--- src/rtl/counter_pkg.sv ---
// rtl/counter_pkg.sv - shared types and helpers for the counter library
package counter_pkg;

  typedef enum logic {
    IDLE = 1'b0,
    RUN  = 1'b1
  } timer_state_e;

  // A prescaler of 1 has no state, but still gets a 1-bit width.
  function automatic int presc_width(input int prescale);
    return (prescale > 1) ? $clog2(prescale) : 1;
  endfunction

endpackage

--- src/rtl/tick_gen.sv ---
// rtl/tick_gen.sv - prescaler emitting a one-cycle tick every PRESCALE enabled cycles
module tick_gen
  import counter_pkg::*;
#(
  parameter int PRESCALE = 1
) (
  input  logic clk,
  input  logic rst_n,
  input  logic en,
  input  logic clear,
  output logic tick
);

  generate
    if (PRESCALE == 1) begin : g_pass
      logic unused_in;
      assign unused_in = clk ^ rst_n ^ clear;
      assign tick      = en;
    end else begin : g_cnt
      localparam int PW = presc_width(PRESCALE);
      localparam logic [PW-1:0] LAST = PW'(PRESCALE - 1);

      logic [PW-1:0] cnt;

      always_ff @(posedge clk or negedge rst_n) begin
        if (!rst_n) begin
          cnt <= '0;
        end else if (clear) begin
          cnt <= '0;
        end else if (en) begin
          cnt <= (cnt == LAST) ? '0 : cnt + 1'b1;
        end
      end

      assign tick = en && (cnt == LAST);
    end
  endgenerate

endmodule

--- src/rtl/countdown_timer.sv ---
// rtl/countdown_timer.sv - loadable down-counter with one-shot/auto-reload expiry pulse
module countdown_timer
  import counter_pkg::*;
#(
  parameter int WIDTH    = 8,
  parameter int PRESCALE = 1
) (
  input  logic             clk,
  input  logic             rst_n,
  input  logic             start,
  input  logic [WIDTH-1:0] load_val,
  input  logic             auto_reload,
  input  logic             en,
  input  logic             abort,
  output logic [WIDTH-1:0] count,
  output logic             busy,
  output logic             done
);

  timer_state_e     state;
  logic [WIDTH-1:0] reload;
  logic             mode;
  logic             tick;
  logic             presc_en;
  logic             presc_clear;

  // The prescaler only runs in RUN and restarts from zero on every new countdown.
  assign presc_en    = en && (state == RUN);
  assign presc_clear = (state != RUN) || abort;

  tick_gen #(
    .PRESCALE(PRESCALE)
  ) u_tick_gen (
    .clk  (clk),
    .rst_n(rst_n),
    .en   (presc_en),
    .clear(presc_clear),
    .tick (tick)
  );

  always_ff @(posedge clk or negedge rst_n) begin
    if (!rst_n) begin
      state  <= IDLE;
      count  <= '0;
      busy   <= 1'b0;
      done   <= 1'b0;
      reload <= '0;
      mode   <= 1'b0;
    end else begin
      done <= 1'b0;
      case (state)
        IDLE: begin
          if (abort) begin
            count <= '0;
          end else if (start) begin
            if (load_val != '0) begin
              count  <= load_val;
              reload <= load_val;
              mode   <= auto_reload;
              state  <= RUN;
              busy   <= 1'b1;
            end else begin
              count <= '0;
              done  <= 1'b1;
            end
          end
        end
        RUN: begin
          if (abort) begin
            count <= '0;
            state <= IDLE;
            busy  <= 1'b0;
          end else if (tick) begin
            if (count == WIDTH'(1)) begin
              done <= 1'b1;
              if (mode) begin
                count <= reload;
              end else begin
                count <= '0;
                state <= IDLE;
                busy  <= 1'b0;
              end
            end else if (count != '0) begin
              count <= count - 1'b1;
            end
          end
        end
        default: begin
          state <= IDLE;
          busy  <= 1'b0;
        end
      endcase
    end
  end

endmodule

--- config.mk ---
export PLATFORM = asap7
export DESIGN_NAME = countdown_timer
export DESIGN_NICKNAME = d
export VERILOG_FILES = /design/src/rtl/counter_pkg.sv /design/src/rtl/tick_gen.sv /design/src/rtl/countdown_timer.sv
export SDC_FILE = /design/constraint.sdc
export NUM_CORES = 1
export LEC_CHECK = 0
export ABC_AREA = 0
export BUFFER_PORTS_ARGS = -buffer_cell BUFx2_ASAP7_75t_R
export CAP_MARGIN = 20
export CORE_MARGIN = 1
export CORE_UTILIZATION = 55
export CORNER = BC
export DETAILED_ROUTE_END_ITERATION = 16
export PLACE_DENSITY = 0.84
export SLEW_MARGIN = 0
export SYNTH_ARGS = -nofsm -noshare
export SYNTH_HDL_FRONTEND = slang
export SYNTH_SLANG_ARGS = --single-unit
--- constraint.sdc ---
# times in ps, capacitances in fF
create_clock -name clk -period 260 [get_ports clk]
set_clock_uncertainty 5 [all_clocks]
set_input_delay 13 -clock clk [delete_from_list [all_inputs] [get_ports clk]]
set_output_delay 13 -clock clk [all_outputs]
set_load 1 [all_outputs]
--- asap7_excerpts/config.mk ---
# From asap7/config.mk (excerpt)
# A value set with ?= is a default, which the design's own settings replace.
export DONT_USE_CELLS          = *x1p*_ASAP7* *xp*_ASAP7*
export DONT_USE_CELLS          += SDF* ICG*
export PLACE_DENSITY ?= 0.60
export MIN_ROUTING_LAYER       ?= M2
export MIN_CLK_ROUTING_LAYER   ?= M4
export MAX_ROUTING_LAYER       ?= M7
--- asap7_excerpts/tech.lef ---
# From asap7/lef/asap7_tech_1x_201209.lef (excerpt)
LAYER M2
  TYPE ROUTING ;
  DIRECTION HORIZONTAL ;
  WIDTH 0.018 ;
  PITCH 0.045 0.036 ;
END M2
LAYER M3
  TYPE ROUTING ;
  DIRECTION VERTICAL ;
  PITCH 0.036 ;
  WIDTH 0.018 ;
END M3
LAYER M4
  TYPE ROUTING ;
  DIRECTION HORIZONTAL ;
  PITCH 0.048 ;
  WIDTH 0.024 ;
END M4
LAYER M5
  TYPE ROUTING ;
  DIRECTION VERTICAL ;
  PITCH 0.048 ;
  WIDTH 0.024 ;
END M5
LAYER M6
  TYPE ROUTING ;
  DIRECTION HORIZONTAL ;
  PITCH 0.064 ;
  WIDTH 0.032 ;
END M6
LAYER M7
  TYPE ROUTING ;
  DIRECTION VERTICAL ;
  PITCH 0.064 ;
  WIDTH 0.032 ;
  TYPE ROUTING ;
  DIRECTION VERTICAL ;
END M7
# From asap7/lef/asap7sc7p5t_28_R_1x_220121a.lef (excerpt)
SITE asap7sc7p5t
  CLASS CORE ;
  SIZE 0.054 BY 0.270 ;
END asap7sc7p5t
--- asap7_excerpts/setRC.tcl ---
# From asap7/setRC.tcl (excerpt)
# Resistance in kohm and capacitance in fF, per um of wire. Final timing uses extracted values instead.
set_layer_rc -layer M2 -resistance 4.62311E-02 -capacitance 1.84542E-01
set_layer_rc -layer M3 -resistance 3.63251E-02 -capacitance 1.53955E-01
set_layer_rc -layer M4 -resistance 2.03083E-02 -capacitance 1.89434E-01
set_layer_rc -layer M5 -resistance 1.93005E-02 -capacitance 1.71593E-01
set_layer_rc -layer M6 -resistance 1.18619E-02 -capacitance 1.76146E-01
set_layer_rc -layer M7 -resistance 1.25311E-02 -capacitance 1.47030E-01
set_wire_rc -signal -resistance 3.23151E-02 -capacitance 1.73323E-01
set_wire_rc -clock -resistance 5.13971E-02 -capacitance 1.44549E-01
--- asap7_excerpts/cells.lib ---
/* Parts of the Liberty data used for synthesis and timing (excerpt, values as in the source). It
   holds, for a selection of cell families, the type with the most total area after synthesis of run
   1. It also covers part of the worst setup path after layout of run 1. Delay tables are given for
   some arcs of that path. Of an arc's conditions, only those that set its delay on the path are
   kept. The other tables are samples, cut to their first index points. All files have the units and
   conditions of the first. Other cells, attributes and tables are omitted. */
/* asap7/lib/NLDM/asap7sc7p5t_AO_RVT_FF_nldm_211120.lib.gz */
library (asap7sc7p5t_AO_RVT_FF_nldm_211120) {
  delay_model : table_lookup;
  capacitive_load_unit (1,ff);
  leakage_power_unit : "1pW";
  time_unit : "1ps";
  voltage_unit : "1V";
  nom_temperature : 0;
  nom_voltage : 0.77;
  operating_conditions (PVT_0P77V_0C) {
    process : 1;
    temperature : 0;
    voltage : 0.77;
  }
  lu_table_template (delay_template_7x7_x1) {
    variable_1 : input_net_transition;
    variable_2 : total_output_net_capacitance;
  }
  power_lut_template (power_template_7x7_x1) {
    variable_1 : input_transition_time;
    variable_2 : total_output_net_capacitance;
  }
  cell (AO21x1_ASAP7_75t_R) {
    area : 0.08748;
    leakage_power () {
      value : 82.0151;
    }
    pin (Y) {
      direction : output;
      function : "(A1 * A2) + (B)";
      max_capacitance : 46.08;
      internal_power () {
        related_pin : "B";
        when : "(!A1 * !A2)";
        rise_power (power_template_7x7_x1) {
          index_1 ("5, 10, 20");
          index_2 ("0.72, 1.44, 2.88");
          values ( \
            "0.124563, 0.130423, 0.135505", \
            "0.118582, 0.123404, 0.128664", \
            "0.11508, 0.119451, 0.125006" \
          );
        }
      }
    }
    pin (A1) {
      direction : input;
      capacitance : 0.620008;
    }
    pin (A2) {
      direction : input;
      capacitance : 0.634173;
    }
    pin (B) {
      direction : input;
      capacitance : 0.634463;
    }
  }
  cell (AOI21x1_ASAP7_75t_R) {
    area : 0.11664;
    pin (Y) {
      direction : output;
      function : "(!A1 * !B) + (!A2 * !B)";
      max_capacitance : 23.04;
      timing () {
        related_pin : "B";
        timing_sense : negative_unate;
        timing_type : combinational;
        when : "(A1 * !A2)";
        cell_rise (delay_template_7x7_x1) {
          index_1 ("5, 10, 20, 40, 80, 160, 320");
          index_2 ("0.36, 0.72, 1.44, 2.88, 5.76, 11.52, 23.04");
          values ( \
            "6.58224, 7.57425, 9.47029, 13.229, 20.5693, 35.1955, 64.3612", \
            "8.05003, 9.04459, 10.9626, 14.6989, 22.0752, 36.696, 65.8836", \
            "10.1169, 11.4443, 13.8547, 17.8818, 25.2913, 39.8242, 68.9943", \
            "12.9424, 14.6526, 17.8209, 23.0963, 31.6689, 46.3363, 75.462", \
            "16.785, 19.029, 23.0274, 29.9133, 41.2563, 59.0409, 88.1461", \
            "22.3696, 25.2988, 30.3598, 39.3327, 54.1722, 77.5126, 113.554", \
            "30.5717, 34.2711, 40.972, 52.4448, 71.599, 102.22, 149.492" \
          );
        }
      }
    }
    pin (A1) {
      direction : input;
      capacitance : 1.23979;
    }
    pin (A2) {
      direction : input;
      capacitance : 1.08977;
    }
    pin (B) {
      direction : input;
      capacitance : 1.24162;
    }
  }
}
/* asap7/lib/NLDM/asap7sc7p5t_SIMPLE_RVT_FF_nldm_211120.lib.gz */
library (asap7sc7p5t_SIMPLE_RVT_FF_nldm_250407) {
  lu_table_template (delay_template_7x7) {
    variable_1 : input_net_transition;
    variable_2 : total_output_net_capacitance;
  }
  cell (NAND2x2_ASAP7_75t_R) {
    area : 0.1458;
    pin (Y) {
      direction : output;
      function : "(!A) + (!B)";
      max_capacitance : 92.16;
      timing () {
        related_pin : "B";
        timing_sense : negative_unate;
        timing_type : combinational;
        cell_fall (delay_template_7x7) {
          index_1 ("5, 10, 20, 40, 80, 160, 320");
          index_2 ("1.44, 2.88, 5.76, 11.52, 23.04, 46.08, 92.16");
          values ( \
            "5.19586, 6.74077, 9.7204, 15.5943, 27.2733, 50.5912, 97.2108", \
            "6.33679, 8.18775, 11.2237, 17.1119, 28.8092, 52.1383, 98.758", \
            "7.66387, 10.1078, 13.9841, 20.1783, 31.9038, 55.2383, 101.869", \
            "9.16517, 12.4305, 17.5801, 25.558, 38.0818, 61.4642, 108.167", \
            "10.6479, 14.888, 21.7986, 32.4248, 48.6971, 73.8867, 120.57", \
            "11.4928, 17.1735, 26.2761, 40.5253, 62.1803, 94.8745, 145.462", \
            "10.3385, 17.9382, 30.049, 48.7805, 77.8976, 121.511, 187.362" \
          );
        }
      }
    }
    pin (A) {
      direction : input;
      capacitance : 2.09909;
    }
    pin (B) {
      direction : input;
      capacitance : 2.22176;
    }
  }
  cell (NOR2x1_ASAP7_75t_R) {
    area : 0.08748;
    cell_leakage_power : 45.8729;
    leakage_power () {
      value : 45.8729;
    }
    pin (Y) {
      direction : output;
      function : "(!A * !B)";
      max_capacitance : 46.08;
    }
    pin (A) {
      direction : input;
      capacitance : 1.08944;
    }
    pin (B) {
      direction : input;
      capacitance : 1.10419;
    }
  }
}
/* asap7/lib/NLDM/asap7sc7p5t_SEQ_RVT_FF_nldm_220123.lib */
library (asap7sc7p5t_SEQ_RVT_FF_nldm_220123) {
  power_lut_template (passive_power_template_7x1) {
    variable_1 : input_transition_time;
  }
  cell (DFFASRHQNx1_ASAP7_75t_R) {
    area : 0.37908;
    leakage_power () {
      value : 190.671;
    }
    pin (QN) {
      direction : output;
      function : "IQN";
      max_capacitance : 46.08;
    }
    pin (CLK) {
      direction : input;
      capacitance : 0.503152;
      internal_power () {
        when : "(!D * !RESETN * !SETN * !QN)";
        rise_power (passive_power_template_7x1) {
          index_1 ("5, 10");
          values ( \
            "0.3345, 0.32966" \
          );
        }
      }
    }
    pin (D) {
      direction : input;
      capacitance : 0.623429;
    }
    pin (RESETN) {
      direction : input;
      capacitance : 0.802909;
    }
    pin (SETN) {
      direction : input;
      capacitance : 1.16446;
    }
    ff (IQN,IQNN) {
      clear : "!SETN";
      clocked_on : "CLK";
      next_state : "!D";
      preset : "!RESETN";
    }
  }
}
== The excerpt's cells in the synthesized netlist of run 1 ==
{| class="wikitable"
|+ Instances and area
! cell !! count !! area (um2)
|-
| DFFASRHQNx1 || 20 || 7.582
|-
| AO21x1 || 13 || 1.137
|-
| NOR2x1 || 11 || 0.962
|-
| AOI21x1 || 3 || 0.350
|-
| NAND2x2 || 1 || 0.146
|-
| other types (25) || 82 || 7.800
|-
| all cells || 130 || 17.977
|}

== Worst setup path after layout of run 1, arc by arc ==
With extracted wires. A load is pins plus wire; the timer also models wire resistance, so a delay can differ from the table's value at that load.

* Path kind: flip-flop to flip-flop
* Launch clock arrival: 33.9 ps

{| class="wikitable"
|+ Arc by arc
! cell !! arc !! transitions !! wire delay to the input (ps) !! input transition (ps) !! load (fF) !! cell delay (ps) !! arrival at the output (ps)
|-
| DFFASRHQNx1 || CLK -> QN || rise -> rise || 0.0 || 24.1 || 3.39 || 52.9 || 86.8
|-
| AND4x1 || D -> Y || rise -> rise || 0.3 || 30.9 || 7.43 || 44.2 || 131.3
|-
| NAND2x2 || B -> Y || rise -> fall || 1.0 || 51.1 || 1.65 || 10.1 || 142.4
|-
| AO221x1 || B1 -> Y || fall -> fall || 0.1 || 14.2 || 7.98 || 40.5 || 182.9
|-
| OA211x2 || C -> Y || fall -> fall || 0.7 || 45.7 || 1.34 || 40.5 || 224.1
|-
| AOI21x1 || B -> Y || fall -> rise || 0.1 || 11.2 || 0.65 || 9.1 || 233.4
|}

* Arrival: 233.4 ps
* Data required time: 278.2 ps
* Slack: 44.8 ps

==> results of run 1 <==
[cell families after synthesis]
| kind of cell | count (synthesis) | share of synthesized area [%] |
|---|---|---|
| DFF | 20 | 42.17 |
| AOI/OAI and AO/OA | 47 | 29.44 |
| buffers and inverters | 27 | 9.570 |
| and+or+nand+nor | 34 | 17.68 |
| other | 1 | 0.2433 |
| xor gates and xnor gates | 1 | 0.8921 |
[worst register-to-register path: stages (launching register included)]
cell and delay, ps:
DFFASRHQNx1 53, AND4x1 44, NAND2x2 11, AO221x1 41, OA211x2 41, AOI21x1 9
[cells in the final DEF (no fill, tap or decap), drive strengths merged]
cell type / synthesis / layout
AND2: 3 / 3
AND3: 7 / 7
AND4: 3 / 3
AND5: 1 / 1
AO21: 14 / 14
AO22: 3 / 3
AO221: 1 / 1
AO32: 3 / 3
AOI21: 3 / 3
AOI22: 4 / 4
AOI221: 1 / 1
BUF: 8 / 52
DFFASRHQN: 20 / 20
INV: 19 / 19
NAND2: 5 / 5
NOR2: 11 / 11
OA21: 9 / 9
OA211: 2 / 2
OAI21: 5 / 5
OAI22: 2 / 2
OR2: 1 / 1
OR4: 2 / 2
OR5: 1 / 1
TIEHI: 1 / 20
XNOR2: 1 / 1
[stage by stage]
step	worst slack, ps	power (uW)	util, %	cell area (um^2)	hold slack (ps)
5_1_grt	38.43	354.2	74.90	22.93	1.832
3_5_place_dp	47.89	286.5	68.95	21.11	17.63
4_1_cts	46.25	340.9	74.43	22.79	0.3292
2_1_floorplan	63.26	264.3	-	18.81	-8.904
3_3_place_gp	49.81	284.7	68.95	21.11	17.05
6_report	44.82	341.7	74.90	22.93	1.338
[power by group through the flow]
stage / registers [uW] / logic, uW / clock network [uW]
6_report: 140 / 152 / 49.8
5_1_grt: 142 / 159 / 53.6
4_1_cts: 140 / 151 / 50.1
3_5_place_dp: 143 / 144 / 0
3_3_place_gp: 142 / 142 / 0
2_1_floorplan: 140 / 124 / 0
[how the worst min path moves through the flow]
stage / startpoint / to / depth (start not counted)
4_1_cts: load_val[5] / reload[5]$_DFFE_PN0P_ / 3
3_5_place_dp: rst_n / mode$_DFFE_PN0P_ / 1
3_3_place_gp: rst_n / busy$_DFFE_PN0P_ / 1
2_1_floorplan: rst_n / busy$_DFFE_PN0P_ / 0
5_1_grt: rst_n / reload[7]$_DFFE_PN0P_ / 3
6_report: rst_n / reload[5]$_DFFE_PN0P_ / 3
[final cells by class]
class                      count  share of cell area [%]
inverter                      19                   3.624
tie                           20                   3.814
timing repair buffer          49                   15.83
multi-input combinational     82                   37.64
tap                           40                   5.086
clock buffer                   3                  0.9536
sequential                    20                   33.06
[layer usage]
metal  part of all wire (%)  vias to the layer above  global-route usage, %
M2                       36                      790                  17.80
M5                      5.4                        0                  3.791
M3                       49                       96                  15.55
M6                        0                        0                      0
M7                        0                        -                      0
M4                      9.3                       18                  1.962
M1                        -                      559                      -
[sequential cells by signal (all words and copies together), names as in the netlist]
signal / count
busy: 1
count: 8
done: 1
mode: 1
reload: 8
state: 1
[repair_timing]
item / CTS / global route
resized for setup: 0 / 0
hold buffers: 20 / 2
hold endpoints to repair: 33 / 2
==> results.toml, run 1 <==
[run_status]
outcome = "completed"

[critical_path]
crit_path_end_kind = "flop"
cp_cell_sequence = "AND4x1 -> NAND2x2 -> AO221x1 -> OA211x2 -> AOI21x1"
crit_start = "count[3]$_DFFE_PN0P_"
r2r_end = "count[0]$_DFFE_PN0P_"
path_buf_inv = 0
crit_arrival_ps = 233
crit_end = "count[0]$_DFFE_PN0P_"
start_kind = "flop"
slowest_delay_ps = 53
reg2reg_slack_ps = 45
r2r_start = "count[3]$_DFFE_PN0P_"
worstPathRequired_ps = 278
slowest_stage = "DFFASRHQNx1"
reg2reg_depth = 5
cp_num_cells = 5
worst-setup-path-type = "flop to flop"
crit_family = "compound AO/OA/AOI/OAI gates"
cp_max_fo = 10

[synth]
synth_warnings = 1
ys_async_sr_fraction_pct = 100.0
ys_seq_area_share_pct = 42.17
synth_cells = 130
synth_most_common_cell = "DFFASRHQNx1"
synth_top_flop_cell = "DFFASRHQNx1"
synth_top_area_share_pct = 42.17
synth_area_um2 = 17.98
synth_common_cells = "DFFASRHQNx1, INVx1, AO21x1"
synthTopCellsByArea = "DFFASRHQNx1, AO21x1, NOR2x1"
synth_cell_types = 30
yosys_register_bits = 20
yosysTopAreaCell = "DFFASRHQNx1"
avgSynthCellArea_um2 = 0.1383

[route]
drtPass1Iterations = 2
wire_per_inst_um = 1.519
via_count = 1463
m4_length_um = 33
vias_per_cell = 6.279
first_iter_violations = 37
route.m3.wl_um = 175
ant_nets = 0
wl_m2_um = 126
wirelength_um = 354
route.detailed.drc = 0

[power_and_ir_drop]
p_switching_uw = 130.7
power_density_nw_per_um2 = 14900
p_seq_share_pct = 40.9
p_int_uw = 211.0
leakagePower_uw = 0.01040
pwr-share-clk_pct = 14.6
p_comb_share_pct = 44.5
switching_share_pct = 38.26
irDropWorstVdd_mv = 8.865

[clocking]
cts_made_buffers = 3
clock_path_buffers = 2
cts_setup_buffers = 0
clkTransAtPathRegs_ps = 24
cts_root_buffer = "BUFx2"
cts_tree = "done"
clock-sinks = 20
cts_max_level = 1
clk_latency_ps = 34

[timing]
slew_violations = 0
relSlewSlack_pct = 79.86
grt_setup_unrepaired = "no"
finalSetupViolCount = 0
fmax_mhz = 4647
fin_tns_setup_ps = 0
period_needed_ps = 215.2
hold_viol = 0
tightest_slew_ps = 64.46
fin_crit_sh_pct = 82.76

[die]
coreArea_um2 = 30.62
io_pins = 24
die_area_um2 = 59.55
die_w_um = 7.717
dieHeight_um = 7.717
initial_utilization_pct = 58.71
rows = 20

[layout]
layout-drive-gt1-share_pct = 36.79
nets = 209
final-seq-area_um2 = 7.582
multi_input_area_um2 = 8.631
areaGrowthSynthToFinish_pct = 27.58
antenna_cells = 0
instances_no_fill = 233
fill_cells = 170

[place]
hpwlAfterDp_um = 264.9
placed_cells = 208
gp_congestion = 0.4741
port-buffer-count = 23

[grt]
gr-usage-all-layers_pct = 7.939
grt_pass1_vias = 1368
grt_overflow = 0
grt_pass1_wl_um = 609
grt_max_degree = 21

[hold_path]
hp-class = "input port to asynchronous set/reset pin"

[job]
cap_violations = 0
Power figures use the tool's default switching activity.
==> run 2: changes to the inputs <==
--- a/config.mk
+++ b/config.mk
@@ -9,10 +9,10 @@
 export BUFFER_PORTS_ARGS = -buffer_cell BUFx2_ASAP7_75t_R
 export CAP_MARGIN = 20
 export CORE_MARGIN = 1
-export CORE_UTILIZATION = 55
+export CORE_UTILIZATION = 50
 export CORNER = BC
 export DETAILED_ROUTE_END_ITERATION = 16
-export PLACE_DENSITY = 0.84
+export PLACE_DENSITY = 0.8
 export SLEW_MARGIN = 0
 export SYNTH_ARGS = -nofsm -noshare
 export SYNTH_HDL_FRONTEND = slang
==> constraint.sdc (replaced) <==
# times in ps, capacitances in fF
create_clock -name clk -period 180 [get_ports clk]
set_clock_uncertainty 5 [all_clocks]
set_input_delay 9 -clock clk [delete_from_list [all_inputs] [get_ports clk]]
set_output_delay 9 -clock clk [all_outputs]
set_load 1 [all_outputs]
==> results.toml, run 2 (synthesis results as in run 1) <==
[route]
wire_per_inst_um = 1.542
wirelength_um = 401
drtPass1Iterations = 2
vias_per_cell = 6.088
first_iter_violations = 23
ant_nets = 0
route.detailed.drc = 0
via_count = 1583

[grt]
grt_max_degree = 21
grt_pass1_wl_um = 682
grt_pass1_vias = 1480
gr-usage-all-layers_pct = 8.111
grt_overflow = 0

[timing]
hold_viol = 0
fmax_mhz = 5574
slew_violations = 0
period_needed_ps = 179.4
fin_crit_sh_pct = 99.68
grt_setup_unrepaired = "yes"
setup_ws_ps = 0.5812
finalSetupViolCount = 0
relSlewSlack_pct = 80.42
tightest_slew_ps = 62.65
fin_tns_setup_ps = 0

[die]
dieHeight_um = 7.996
rows = 21
die_area_um2 = 63.94
initial_utilization_pct = 53.38
coreArea_um2 = 33.68
io_pins = 24
die_w_um = 7.996

[power_and_ir_drop]
power_density_nw_per_um2 = 22840
leakagePower_uw = 0.01300
irDropWorstVdd_mv = 6.670

[clocking]
cts_root_buffer = "BUFx2"
cts_max_level = 1
cts_made_buffers = 3
clk_latency_ps = 34
clock-sinks = 20
cts_tree = "done"
clkTransAtPathRegs_ps = 26
clock_path_buffers = 2

[critical_path]
worstPathRequired_ps = 197
start_kind = "flop"
worst-setup-path-type = "flop to flop"
crit_path_end_kind = "flop"
crit_arrival_ps = 197
cp_max_fo = 3
reg2reg_slack_ps = 0.6

[layout]
layout-drive-gt1-share_pct = 46.33
antenna_cells = 0
largestRegisters = "count x8, reload x8"
areaGrowthSynthToFinish_pct = 42.99
fill_cells = 177
final_common_cell = "BUFx2"
final_area_um2 = 25.70
nets = 233
final_cell_mix = "BUFx2, BUFx3, DFFASRHQNx1, TIEHIx1, INVx1"
utilization_pct = 76.32

[job]
cap_violations = 0

[place]
port-buffer-count = 23
gp_congestion = 0.5171
dp_slack_ps = -5.387
hpwlAfterDp_um = 300.2
dpl_cell_area_um2 = 22.99

[hold_path]
hp-class = "input port to flop"

[run_status]
outcome = "completed"
## run 2: layout make-up
| cell class | instances | area, um^2 | share of cell area (%) |
|---|---|---|---|
| Clock buffer | 4 | 0.3937 | 1.531 |
| Inverter | 19 | 0.8311 | 3.233 |
| Multi-Input combinational cell | 82 | 8.967 | 34.88 |
| Sequential cell | 20 | 7.582 | 29.50 |
| Tap cell | 42 | 1.225 | 4.765 |
| Tie cell | 20 | 0.8748 | 3.403 |
| Timing Repair Buffer | 73 | 5.832 | 22.69 |
## run 2: layer usage
layer,GRT usage [%],routed length (um),up-vias
M1,-,-,608
M2,18.11,136,837
M3,16.81,205,120
M4,2.011,40,18
M5,2.699,18,0
M6,0,0,0
M7,0,0,-
## run 2: critical path, cell delays in order (launching register included)
cell and delay (ps):
DFFASRHQNx1 47, AND4x2 34, BUFx3 17, OA21x2 15, AO32x1 17, AO22x1 16
AO22x1 16
## run 2: final timing paths
path / startpoint / to / cells past startpoint
max: count[4]$_DFFE_PN0P_ / count[7]$_DFFE_PN0P_ / 6
min: auto_reload / mode$_DFFE_PN0P_ / 4
max reg2reg: count[4]$_DFFE_PN0P_ / count[7]$_DFFE_PN0P_ / 6
min reg2reg: busy$_DFFE_PN0P_ / busy$_DFFE_PN0P_ / 2
max in group asynchronous: rst_n / count[7]$_DFFE_PN0P_ / 4
min in group asynchronous: rst_n / state$_DFF_PN0_ / 4
## run 2: where the power goes
part	total (uW)	leakage [uW]	switching, uW	internal (uW)
registers	197	0.00225	21.3	175
logic	290	0.0105	136	154
clock network	100	0.000283	52.6	47.7
## run 2: metrics by stage
| step | cells | power, uW | hold WS (ps) |
|---|---|---|---|
| 4_1_cts | 256 | 571.6 | 3.622 |
| 5_1_grt | 260 | 606.4 | 2.527 |
| 3_3_place_gp | 228 | 454.2 | 13.32 |
| 2_1_floorplan | 149 | 384.9 | -12.90 |
| 3_5_place_dp | 228 | 457.7 | 14.13 |
| 6_report | 260 | 587.0 | 3.474 |
## run 2: repair_timing
item | 4_1_cts | 5_1_grt
hold endpoints to repair | 37 | 0
endpoints found under the setup margin | 6 | 7
setup buffers | 1 | 4
resized for setup | 3 | 3
hold buffers | 23 | 0
pin swaps | 2 | 7
==> run 3: changes to the inputs <==
--- a/config.mk
+++ b/config.mk
@@ -8,12 +8,13 @@
 export ABC_AREA = 0
 export BUFFER_PORTS_ARGS = -buffer_cell BUFx2_ASAP7_75t_R
 export CAP_MARGIN = 20
-export CORE_MARGIN = 1
 export CORE_UTILIZATION = 50
 export CORNER = BC
 export DETAILED_ROUTE_END_ITERATION = 16
 export PLACE_DENSITY = 0.8
+export SETUP_SLACK_MARGIN = 5.0
 export SLEW_MARGIN = 0
 export SYNTH_ARGS = -nofsm -noshare
 export SYNTH_HDL_FRONTEND = slang
 export SYNTH_SLANG_ARGS = --single-unit
+export TNS_END_PERCENT = 20
==> results.toml, run 3 (synthesis results as in run 1) <==
[grt]
grt_overflow = 0
gr-usage-all-layers_pct = 8.376
m4_usage_pct = 2.074
m3_usage_pct = 18.81
grt_pass1_wl_um = 703
use_m2_pct = 17.28
grt_max_degree = 21
grt_pass1_vias = 1547
busiest_layer = "M3"

[layout]
layout-drive-gt1-share_pct = 46.08
final_cell_mix = "BUFx2, BUFx3, DFFASRHQNx1, TIEHIx1, INVx1"
areaGrowthSynthToFinish_pct = 43.72
fill_cells = 185
final_common_cell = "BUFx2"
nets = 232
largestRegisters = "count x8, reload x8"
antenna_cells = 0
utilization_pct = 76.71

[route]
wl_m2_um = 138
wire_per_inst_um = 1.668
via_count = 1604
route.detailed.drc = 0
route.m3.wl_um = 228
drtPass1Iterations = 2
ant_nets = 0
m4_length_um = 46
vias_per_cell = 6.193
wirelength_um = 432
first_iter_violations = 37

[clocking]
clk_latency_ps = 35
cts_root_buffer = "BUFx2"
clock_path_buffers = 2
cts_tree = "done"
clock-sinks = 20
cts_max_level = 1
cts_made_buffers = 3
clkTransAtPathRegs_ps = 26

[timing]
fin_crit_sh_pct = 99.13
slew_violations = 0
fmax_mhz = 5604
relSlewSlack_pct = 80.53
tightest_slew_ps = 62.29
grt_setup_unrepaired = "yes"
finalSetupViolCount = 0
period_needed_ps = 178.4
hold_viol = 0

[place]
port-buffer-count = 23
gp_congestion = 0.4753
hpwlAfterDp_um = 294.4

[critical_path]
reg2reg_slack_ps = 2
worst-setup-path-type = "flop to flop"
reg2reg_depth = 6
cp_max_fo = 3
start_kind = "flop"
crit_arrival_ps = 198
crit_path_end_kind = "flop"
worstPathRequired_ps = 200

[die]
rows = 21
dieHeight_um = 7.996
initial_utilization_pct = 53.38
io_pins = 24
die_area_um2 = 63.94
die_w_um = 7.996
coreArea_um2 = 33.68

[power_and_ir_drop]
p_total_uw = 591.5
power_density_nw_per_um2 = 22900
leakagePower_uw = 0.01320
irDropWorstVdd_mv = 5.955

[run_status]
outcome = "completed"

[hold_path]
hp-class = "input port to flop"
min_path_cells = 4

[job]
cap_violations = 0
==> run 3: final cells by class <==
class | count | area [um^2] | area share (%)
well taps | 42 | 1.225 | 4.740
flip-flops and latches | 20 | 7.582 | 29.35
inverters | 19 | 0.8311 | 3.217
clock buffers | 4 | 0.3937 | 1.524
multi-input cells | 82 | 9.127 | 35.33
tie cells | 20 | 0.8748 | 3.386
repair buffers | 72 | 5.803 | 22.46
==> run 3: worst paths after layout <==
kind / end / startpoint
min in group asynchronous: busy$_DFFE_PN0P_ / rst_n
worst max-delay path: count[7]$_DFFE_PN0P_ / count[6]$_DFFE_PN0P_
worst min-delay path: mode$_DFFE_PN0P_ / auto_reload
worst max register to register: count[7]$_DFFE_PN0P_ / count[6]$_DFFE_PN0P_
worst min register to register: busy$_DFFE_PN0P_ / busy$_DFFE_PN0P_
max in group asynchronous: count[0]$_DFFE_PN0P_ / rst_n
==> run 3: repair_timing <==
action | in CTS | in global routing
setup buffers | 4 | 0
endpoints found under the setup margin | 9 | 18
resized for setup | 7 | 2
hold buffers | 23 | 0
pin swaps | 9 | 7
hold endpoints to repair | 37 | 0
==> run 3: power breakdown <==
part           internal [uW]  total (uW)  switching, uW
clock                   47.7         101           53.3
combinational            155         294            140
sequential               175         196           20.9
total                    378         592            214
==> run 3: layer usage <==
layer,part of all wire (%),up-vias
M7,0,-
M5,4.2,0
M2,32,857
M6,0,0
M3,53,120
M4,11,21
M1,-,606
==> run 3: worst max-delay path, stage by stage, from the launching register on <==
cell and delay (ps):
DFFASRHQNx1 47, AND4x2 34, BUFx3 17, OA21x2 15, AO32x1 17, AO22x1 15, AO22x1 16
==> run 3: stage by stage <==
step | setup WS [ps] | setup TNS, ps | cells | hold WS (ps) | cell area [um^2]
3_3_place_gp | -5.333 | -6.995 | 228 | 13.27 | 22.88
3_5_place_dp | -8.751 | -21.85 | 228 | 13.74 | 22.88
2_1_floorplan | -16.25 | -54.88 | 149 | -12.90 | 18.82
4_1_cts | 3.302 | 0 | 259 | 2.487 | 25.72
5_1_grt | -2.828 | -4.871 | 259 | 1.392 | 25.84
6_report | 1.557 | 0 | 259 | 2.443 | 25.84
